===== src/rtl/tl_pkg.sv =====
// Shared types and constants for the intersection scheduler.
package tl_pkg;

  // Controller states; AR is the all-red clearance between phases.
  typedef enum logic [2:0] {
    NS_G = 3'd0,
    NS_Y = 3'd1,
    EW_G = 3'd2,
    EW_Y = 3'd3,
    PED  = 3'd4,
    AR   = 3'd5
  } state_t;

  // Phase IDs double as bit positions in the pend vector {ped, ew, ns}.
  localparam logic [1:0] PH_NS  = 2'd0;
  localparam logic [1:0] PH_EW  = 2'd1;
  localparam logic [1:0] PH_PED = 2'd2;

  // Timing defaults, in ticks.
  localparam int G_MIN_DEF     = 3;
  localparam int Y_TIME_DEF    = 2;
  localparam int AR_TIME_DEF   = 1;
  localparam int WALK_TIME_DEF = 4;

  // State that serves a given phase.
  function automatic state_t phase_state(input logic [1:0] ph);
    case (ph)
      PH_NS:   return NS_G;
      PH_EW:   return EW_G;
      default: return PED;
    endcase
  endfunction

endpackage


===== src/rtl/phase_timer.sv =====
// Tick counter for the current phase: clear, advance on tick, optional
// saturation at limit-1, and a "count == limit-1" flag.
module phase_timer (
  input  logic       clk,
  input  logic       rst,
  input  logic       en,
  input  logic       clr,
  input  logic       sat,
  input  logic [3:0] limit,
  output logic       at_last
);

  logic [3:0] cnt;

  // limit is always 1..15, so limit-1 never underflows.
  assign at_last = (cnt == limit - 4'd1);

  // Counter register: clear has priority; saturating phases hold at limit-1,
  // other phases leave before reaching it, so the count never wraps.
  always_ff @(posedge clk) begin
    if (rst || clr) begin
      cnt <= 4'd0;
    end else if (en && !(sat && at_last)) begin
      cnt <= cnt + 4'd1;
    end
  end

endmodule


===== src/rtl/intersection_sched.sv =====
// Two-road traffic light scheduler with a pedestrian phase, all-red
// clearance between phases and round-robin service of latched requests.
module intersection_sched
  import tl_pkg::*;
#(
  parameter int G_MIN     = G_MIN_DEF,
  parameter int Y_TIME    = Y_TIME_DEF,
  parameter int AR_TIME   = AR_TIME_DEF,
  parameter int WALK_TIME = WALK_TIME_DEF
) (
  input  logic       clk,
  input  logic       rst,
  input  logic       tick,
  input  logic       ns_req,
  input  logic       ew_req,
  input  logic       ped_req,
  output logic       ns_g,
  output logic       ns_y,
  output logic       ns_r,
  output logic       ew_g,
  output logic       ew_y,
  output logic       ew_r,
  output logic       ped_walk,
  output logic [2:0] pend
);

  state_t     state, state_n;
  logic [1:0] last, last_n;
  logic [2:0] pend_n, req_m, clr_m;
  logic [3:0] limit;
  logic       at_last, changed, in_green;
  logic [1:0] pick, cand;
  logic       found;

  assign in_green = (state == NS_G) || (state == EW_G);
  assign changed  = (state_n != state);

  phase_timer u_timer (
    .clk     (clk),
    .rst     (rst),
    .en      (tick),
    .clr     (changed),
    .sat     (in_green),
    .limit   (limit),
    .at_last (at_last)
  );

  // Duration limit for the current state.
  always_comb begin
    limit = 4'(AR_TIME);
    case (state)
      NS_G, EW_G: limit = 4'(G_MIN);
      NS_Y, EW_Y: limit = 4'(Y_TIME);
      PED:        limit = 4'(WALK_TIME);
      default:    limit = 4'(AR_TIME);
    endcase
  end

  // Round-robin pick: first pending phase after the last served one;
  // with nothing pending, fall back to the last vehicle green (NS after PED).
  always_comb begin
    pick  = (last == PH_PED) ? PH_NS : last;
    found = 1'b0;
    cand  = PH_NS;
    for (int i = 1; i <= 3; i++) begin
      cand = 2'((int'(last) + i) % 3);
      if (!found && pend[cand]) begin
        found = 1'b1;
        pick  = cand;
      end
    end
  end

  // Next-state logic; transitions happen only on tick cycles.
  always_comb begin
    state_n = state;
    if (tick) begin
      case (state)
        NS_G: if (at_last && (pend[PH_EW] || pend[PH_PED])) state_n = NS_Y;
        EW_G: if (at_last && (pend[PH_NS] || pend[PH_PED])) state_n = EW_Y;
        NS_Y, EW_Y, PED: if (at_last) state_n = AR;
        AR:   if (at_last) state_n = phase_state(pick);
        default: state_n = NS_G;
      endcase
    end
  end

  // Request latching: requests for the phase being served are dropped,
  // and entering a phase clears its bit even against a same-cycle request.
  always_comb begin
    req_m = {ped_req & (state != PED), ew_req & (state != EW_G), ns_req & (state != NS_G)};
    clr_m  = 3'b000;
    last_n = last;
    if (changed) begin
      case (state_n)
        NS_G: begin clr_m[PH_NS]  = 1'b1; last_n = PH_NS;  end
        EW_G: begin clr_m[PH_EW]  = 1'b1; last_n = PH_EW;  end
        PED:  begin clr_m[PH_PED] = 1'b1; last_n = PH_PED; end
        default: ;
      endcase
    end
    pend_n = (pend | req_m) & ~clr_m;
  end

  // State, request and last-served registers.
  always_ff @(posedge clk) begin
    if (rst) begin
      state <= NS_G;
      pend  <= 3'b000;
      last  <= PH_NS;
    end else begin
      state <= state_n;
      pend  <= pend_n;
      last  <= last_n;
    end
  end

  // Moore lamp decode.
  always_comb begin
    {ns_g, ns_y, ns_r, ew_g, ew_y, ew_r, ped_walk} = 7'b0;
    case (state)
      NS_G:    begin ns_g = 1'b1; ew_r = 1'b1; end
      NS_Y:    begin ns_y = 1'b1; ew_r = 1'b1; end
      EW_G:    begin ew_g = 1'b1; ns_r = 1'b1; end
      EW_Y:    begin ew_y = 1'b1; ns_r = 1'b1; end
      PED:     begin ns_r = 1'b1; ew_r = 1'b1; ped_walk = 1'b1; end
      default: begin ns_r = 1'b1; ew_r = 1'b1; end
    endcase
  end

endmodule


===== config.mk =====
export PLATFORM = asap7
export DESIGN_NAME = intersection_sched
export DESIGN_NICKNAME = d
export VERILOG_FILES = /design/src/rtl/tl_pkg.sv /design/src/rtl/phase_timer.sv /design/src/rtl/intersection_sched.sv
export SDC_FILE = /design/constraint.sdc
export NUM_CORES = 1
export LEC_CHECK = 0
export BUFFER_PORTS_ARGS = -buffer_cell BUFx2_ASAP7_75t_R
export CAP_MARGIN = 20
export CORE_MARGIN = 1
export CORE_UTILIZATION = 49
export CORNER = TC
export CTS_BUF_LIST = BUFx4_ASAP7_75t_R
export DETAILED_ROUTE_END_ITERATION = 10
export MAX_ROUTING_LAYER = M5
export PLACE_DENSITY_LB_ADDON = 0.25
export SYNTH_ARGS = -nofsm -noshare
export SYNTH_HDL_FRONTEND = slang
export SYNTH_HIERARCHICAL = 1
export SYNTH_MINIMUM_KEEP_SIZE = 0
export SYNTH_SLANG_ARGS = --single-unit

===== constraint.sdc =====
# times in ps, capacitances in fF
create_clock -name clk -period 670 [get_ports clk]
set_clock_uncertainty 5 [all_clocks]
set_input_delay 67 -clock clk [delete_from_list [all_inputs] [get_ports clk]]
set_output_delay 67 -clock clk [all_outputs]
set_load 2 [all_outputs]

Word-level counts from Yosys, hierarchy flattened
Cells that the tools add are included.
{"block": "totals", "in_bits": 6, "out_inout_bits": 10, "word_cells": 90, "ff_bits": 12}
{"block": "classes", "n_div": 3, "eq_ne": 13, "n_mux": 32, "add_sub_neg": 5, "bitwise": 6, "reduce_logical": 24, "magnitude_cmp": 3}
{"cell": "32-bit by 3-bit modulo with 32-bit output, second input constant", "n": 3}
{"cell": "3-bit 2-to-1 mux", "n": 6}
{"cell": "1-bit 2-to-1 mux", "n": 15}
{"cell": "3-bit one-hot mux with 4 select lines", "n": 1}
{"cell": "3-bit by 2-bit equality test with 1-bit output, second input constant", "n": 3}
{"cell": "3-bit equality test, second input constant", "n": 3}
{"cell": "2-bit by 3-bit < comparator with 1-bit output, second input constant", "n": 3}
{"cell": "3-bit one-hot mux with 3 select lines", "n": 1}
{"cell": "2-bit 2-to-1 mux", "n": 4}
{"cell": "2-bit OR reduction", "n": 4}
{"cell": "2-bit by 2-bit adder with 3-bit output, second input constant", "n": 2}
{"cell": "1-bit binary-select mux with 2-bit select", "n": 3}
{"cell": "1-bit logical AND", "n": 6}
{"cell": "3-bit logical NOT", "n": 2}
{"cell": "2-bit one-hot mux with 3 select lines", "n": 1}
{"cell": "3-bit one-hot mux with 2 select lines", "n": 1}
{"cell": "3-bit nonzero test", "n": 2}
{"cell": "4-bit by 1-bit adder with 4-bit output, second input constant", "n": 1}
{"cell": "4-bit equality test", "n": 1}
{"cell": "1-bit logical OR", "n": 4}
{"cell": "3-bit by 1-bit subtractor with 4-bit output, second input constant", "n": 1}
{"cell": "2-bit by 1-bit adder with 3-bit output, second input constant", "n": 1}
{"cell": "1-bit bitwise AND", "n": 3}
{"cell": "3-bit bitwise AND", "n": 1}
{"cell": "other kinds (12)", "n": 14}

Longest topological paths before layout
{"block": "depth", "ltp_word": 21, "depth_mapped": 18, "ltp_nobuf": 16}

Modules after synthesis
The synthesis kept the hierarchy.
{"module": "intersection_sched", "cells_each": 88, "seq_area_each_um2": 2.333, "area_per_inst_um2": 10.410, "n_inst": 1}
{"module": "phase_timer", "cells_each": 38, "seq_area_each_um2": 1.166, "area_per_inst_um2": 5.088, "n_inst": 1}

Worst setup path before layout
OpenSTA, ideal clock, no wires.
{"block": "synth_path", "path_type": "register to register", "start": "reg state[2]", "end": "reg u_timer.cnt[3]", "stages_incl_launch_ff": 16, "setup_ps": 5.6, "arrival_time_ps": 481.0, "setup_slack_ps": 178.4, "path_cell_list": "DFFHQNx1 > BUFx6f > OR2x4 > INVx1 > XNOR2x2 > XNOR2x1 > OA211x2 > BUFx6f > NAND2x1 > OR4x1 > OA31x2 > AOI21x1 > INVx1 > NOR2x1 > OA211x2 > OR2x2"}
{"block": "synth_between", "elab_chain_len": 11, "word_cells_on_any_way": 26, "classes_between": "add/sub (1); eq/ne (7); mux (7); reduce/logical (11)"}
{"element": "from (decl)", "line_no": "intersection_sched.sv:27", "source": "state_t state, state_n;"}
{"element": "from (signal assigned)", "line_no": "intersection_sched.sv:112", "source": "state <= state_n;"}
{"element": "3-bit by 2-bit equality test with 1-bit output, or another cell as far along", "line_no": "intersection_sched.sv:51", "source": "case (state)"}
{"element": "2-bit OR reduction", "line_no": "intersection_sched.sv:51"}
{"element": "3-bit one-hot mux with 3 select lines *", "line_no": "intersection_sched.sv:51"}
{"element": "3-bit by 1-bit subtractor with 4-bit output *", "line_no": "phase_timer.sv:16", "source": "assign at_last = (cnt == limit - 4'd1);"}
{"element": "4-bit equality test *", "line_no": "phase_timer.sv:16"}
{"element": "named net at_last", "line_no": "intersection_sched.sv:31", "source": "logic at_last, changed, in_green;"}
{"element": "1-bit logical AND, on equally long branches", "line_no": "intersection_sched.sv:80, intersection_sched.sv:79"}
{"element": "3-bit 2-to-1 mux, on equally long branches", "line_no": "intersection_sched.sv:80, intersection_sched.sv:79"}
{"element": "3-bit one-hot mux with 4 select lines *", "line_no": "intersection_sched.sv:78", "source": "case (state)"}
{"element": "3-bit 2-to-1 mux *", "line_no": "intersection_sched.sv:77", "source": "if (tick) begin"}
{"element": "3-bit inequality test *", "line_no": "intersection_sched.sv:36", "source": "assign changed = (state_n != state);"}
{"element": "named net changed", "line_no": "intersection_sched.sv:31"}
{"element": "1-bit logical OR *", "line_no": "phase_timer.sv:21", "source": "if (rst || clr) begin"}
{"element": "to (signal assigned)", "line_no": "phase_timer.sv:24", "source": "cnt <= cnt + 4'd1;"}
{"element": "to (decl)", "line_no": "phase_timer.sv:13", "source": "logic [3:0] cnt;"}
The timed path passes the listed nets; every way through them passes the cells marked *.
A chain may end at the register's enable or synchronous reset.

Worst setup path after layout
{"block": "layout_path", "start": "reg state[2]", "end": "reg u_timer.cnt[3]"}
{"block": "layout_between", "elab_chain_len": 11, "word_cells_on_any_way": 26, "classes_between": "add/sub (1); eq/ne (7); mux (7); reduce/logical (11)"}
{"element": "3-bit by 2-bit equality test with 1-bit output, or another cell as far along", "line_no": "intersection_sched.sv:51"}
{"element": "2-bit OR reduction", "line_no": "intersection_sched.sv:51"}
{"element": "3-bit one-hot mux with 3 select lines *", "line_no": "intersection_sched.sv:51"}
{"element": "named net limit[0]", "line_no": "intersection_sched.sv:30", "source": "logic [3:0] limit;"}
{"element": "3-bit by 1-bit subtractor with 4-bit output *", "line_no": "phase_timer.sv:16"}
{"element": "4-bit equality test *", "line_no": "phase_timer.sv:16"}
{"element": "named net at_last", "line_no": "intersection_sched.sv:31"}
{"element": "1-bit logical AND, on equally long branches", "line_no": "intersection_sched.sv:80, intersection_sched.sv:79"}
{"element": "3-bit 2-to-1 mux, on equally long branches", "line_no": "intersection_sched.sv:80, intersection_sched.sv:79"}
{"element": "3-bit one-hot mux with 4 select lines *", "line_no": "intersection_sched.sv:78"}
{"element": "3-bit 2-to-1 mux *", "line_no": "intersection_sched.sv:77"}
{"element": "3-bit inequality test *", "line_no": "intersection_sched.sv:36"}
{"element": "named net changed", "line_no": "intersection_sched.sv:31"}
{"element": "1-bit logical OR *", "line_no": "phase_timer.sv:21"}
Marked as above.

==> flow_metrics.tcl <==
set metrics [dict create \
    drt_iter0_drc 34 \
    gp_congestion 0.5108 \
    die_x_um 7.624 \
    p_sw_share_pct 29.81 \
    cap_violations 0 \
    dp_slack_ps 147.0 \
    grt_pass1_wl_um 444 \
    final_area_sq_um 17.32 \
    p_sw_mw 0.01560 \
    synth.distinct_cells 35 \
    postCtsSetupRepairBufs 0 \
    grt_max_degree 19 \
    drv_slew 0 \
    required_ps 710 \
    synth-adder-area-share_pct 0 \
    crit_start "state[2]" \
    layout_common_cells "BUFx2 (15), INVx1 (14), DFFHQNx1 (12)" \
    cts_tree "built" \
    syn_avg_cell_area_sq_um 0.1230 \
    leakage_nw 14.84 \
    vias 1059 \
    vias_per_cell 5.949 \
    n_antenna_cell 0 \
    hold_buffers 0 \
    ys_warn_count 33 \
    clock_path_buffers 2 \
    synth_area_leaders "DFFHQNx1 (23%), AND3x1 (5.6%), NOR3x1 (5.2%)" \
    drt-m2-wl_um 97 \
    routed_wl_um 256 \
    synth_flop_cell "DFFHQNx1" \
    nFillCells 186 \
    synth_nets 132 \
    clk_pin_slew_ps 17 \
    regArea_sq_um 3.499 \
    synth_compound_area_share_pct 30.48 \
    p_clk_share_pct 28.7 \
    drt_first_pass_iters 3 \
    arrival_ps 566 \
    synth_top_area_share_pct 22.58 \
    ant_nets 0 \
    grt_overflow 0 \
    wl_m4_um 12 \
    ios 16 \
    multi_input_comb_area_sq_um 10.37 \
    fin_setup_tns_ps 0 \
    ir_drop_mv 2.016 \
    hpwlAfterDp_um 212.3 \
    crit_path_end_kind "flop" \
    criticalPathCategory "reg2reg" \
    layout_commonest_cell "BUFx2" \
    grt_pass1_vias 1071 \
    postLayoutSetupSlackWorst_ps 143.9 \
    cts-root-buf "BUFx4" \
    internal_power_mw 0.03672 \
    p_seq_share_pct 47.8 \
    syn-cell-area_sq_um 15.50 \
    run_status "complete, no violations" \
    totalPowerFinal_mw 0.05233 \
    power_density_nw_per_um2 3021 \
    post-route-min-period_ps 526.1 \
    synth-seq-cells 12 \
    rsz0062_at_grt "false" \
    holdWs_ps 38.06 \
    wl_per_cell_um 1.438 \
    core_area_sq_um 30.03 \
    fmax_mhz 1901 \
    cts_sinks 12 \
    worst_slew_pin_slew_ps 144.3 \
    place_area_sq_um 17.01 \
    r2r_start "state[2]" \
    whs_path_depth 3 \
    area_delta_synth_final_pct 11.76 \
    yosys.area_share.simple_pct 30.01 \
    clk_latency_ps 48 \
    drc 0 \
    post_cts_resized 0 \
    power_frac_comb_pct 23.5 \
    start_util_pct 51.60 \
    yosysTopAreaCell "DFFHQNx1" \
    slowest_stage "DFFHQNx1" \
    finalHoldViolations 0 \
    ys_seq_area_share_pct 22.58 \
    async_reset_ff_share_pct 0 \
    netlist_instances 126 \
    start_kind "flop" \
    synth_comb_area_leader "compound AO/OA/AOI/OAI gates" \
    m3_length_um 137 \
    die_area_sq_um 58.13 \
    path_cells "OR2x4, OA21x2, NOR2x1, XNOR2x1, OA211x2, NAND2x1, OR4x1, OA31x2, AOI21x1, INVx1, NOR2x1, OA211x2, OR2x2" \
    setup_viol 0 \
    fin_nets 146 \
    critPathMaxFanout 18 \
    topRoutingLayerUsed "M5" \
    fin_crit_sh_pct 78.52 \
    cts_buffers 3 \
    num_rows 20 \
    htreeDepth 1 \
    synth_xor_area_share_pct 6.397 \
    port_buffers 15 \
    hold_start "ew_req" \
    hold_path_class "in2reg" \
    max_stage_delay_ps 111 \
    grtUsageTotal_pct 7.602 \
    die_y_um 7.624 \
    relSlewSlack_pct 54.90 \
    drive_gt1_share_pct 35.51 \
    r2r_cells 13 \
]
==> Yosys cell counts (3+ instances only) <==
library cell,n
BUFx6f,3
OAI21x1,5
AND3x1,10
NOR2x1,5
DFFHQNx1,12
XOR2x2,3
OA21x2,7
AOI211x1,4
INVx1,14
OR3x1,5
AO21x1,6
AND2x2,4
OA211x2,4
NAND2x1,8
OR2x2,3
AOI21x1,4
NOR3x1,5
OR4x1,3
==> metal layers <==
layer,track usage (%),vias up
M1,-,456
M2,11.55,562
M3,13.11,29
M4,1.908,12
M5,1.587,0
M6,-,0
M7,-,-
==> worst max-delay path, delay by kind of cell, from the launching register on <==
kind	cells	cell delay [ps]
AOI/OAI and AO/OA	5	185
and+or+nand+nor	6	169
DFF	1	111
xor gates and xnor gates	1	33
buffers and inverters	1	15
==> path summary, 6_finish.rpt <==
check	to	slack, ps
max	u_timer/cnt[3]	144
max reg2reg	u_timer/cnt[3]	144
min reg2reg	u_timer/cnt[1]	67
min	pend[1]	38
==> power by group through the flow <==
| stage | clock network, mW | logic, mW | registers (mW) |
|---|---|---|---|
| 6_report | 0.0150 | 0.0123 | 0.0250 |
| 3_5_place_dp | 0 | 0.0124 | 0.0257 |
| 3_3_place_gp | 0 | 0.0122 | 0.0257 |
| 4_1_cts | 0.0152 | 0.0124 | 0.0250 |
| 5_1_grt | 0.0158 | 0.0129 | 0.0251 |
| 2_1_floorplan | 0 | 0.0115 | 0.0247 |
==> kinds of logic (layout without fill, tap and decap cells) <==
| logic type | count (synthesis) | count (layout) |
|---|---|---|
| buffers and inverters | 23 | 35 |
| xor gates and xnor gates | 6 | 6 |
| AOI/OAI and AO/OA | 37 | 37 |
| DFF | 12 | 12 |
| other | 1 | 1 |
| and+or+nand+nor | 47 | 47 |
==> sequential cells by signal, indices dropped and copies added, names as in the netlist <==
register,count
last,2
pend,3
state,3
u_timer/cnt,4
==> per-stage QoR <==
step / cells / util [%]
2_1_floorplan: 126 / -
3_3_place_gp: 175 / 56.65
3_5_place_dp: 175 / 56.65
4_1_cts: 178 / 57.67
5_1_grt: 178 / 57.67
6_report: 178 / 57.67
==> final cells by class <==
type | instances | share of cell area, %
Sequential cell | 12 | 20.20
Inverter | 17 | 4.882
Tap cell | 40 | 6.734
Clock buffer | 3 | 1.768
Multi-Input combinational cell | 90 | 59.85
Timing Repair Buffer | 15 | 6.313
Tie cell | 1 | 0.2525
No activity file was read; power rests on OpenSTA's default activity.
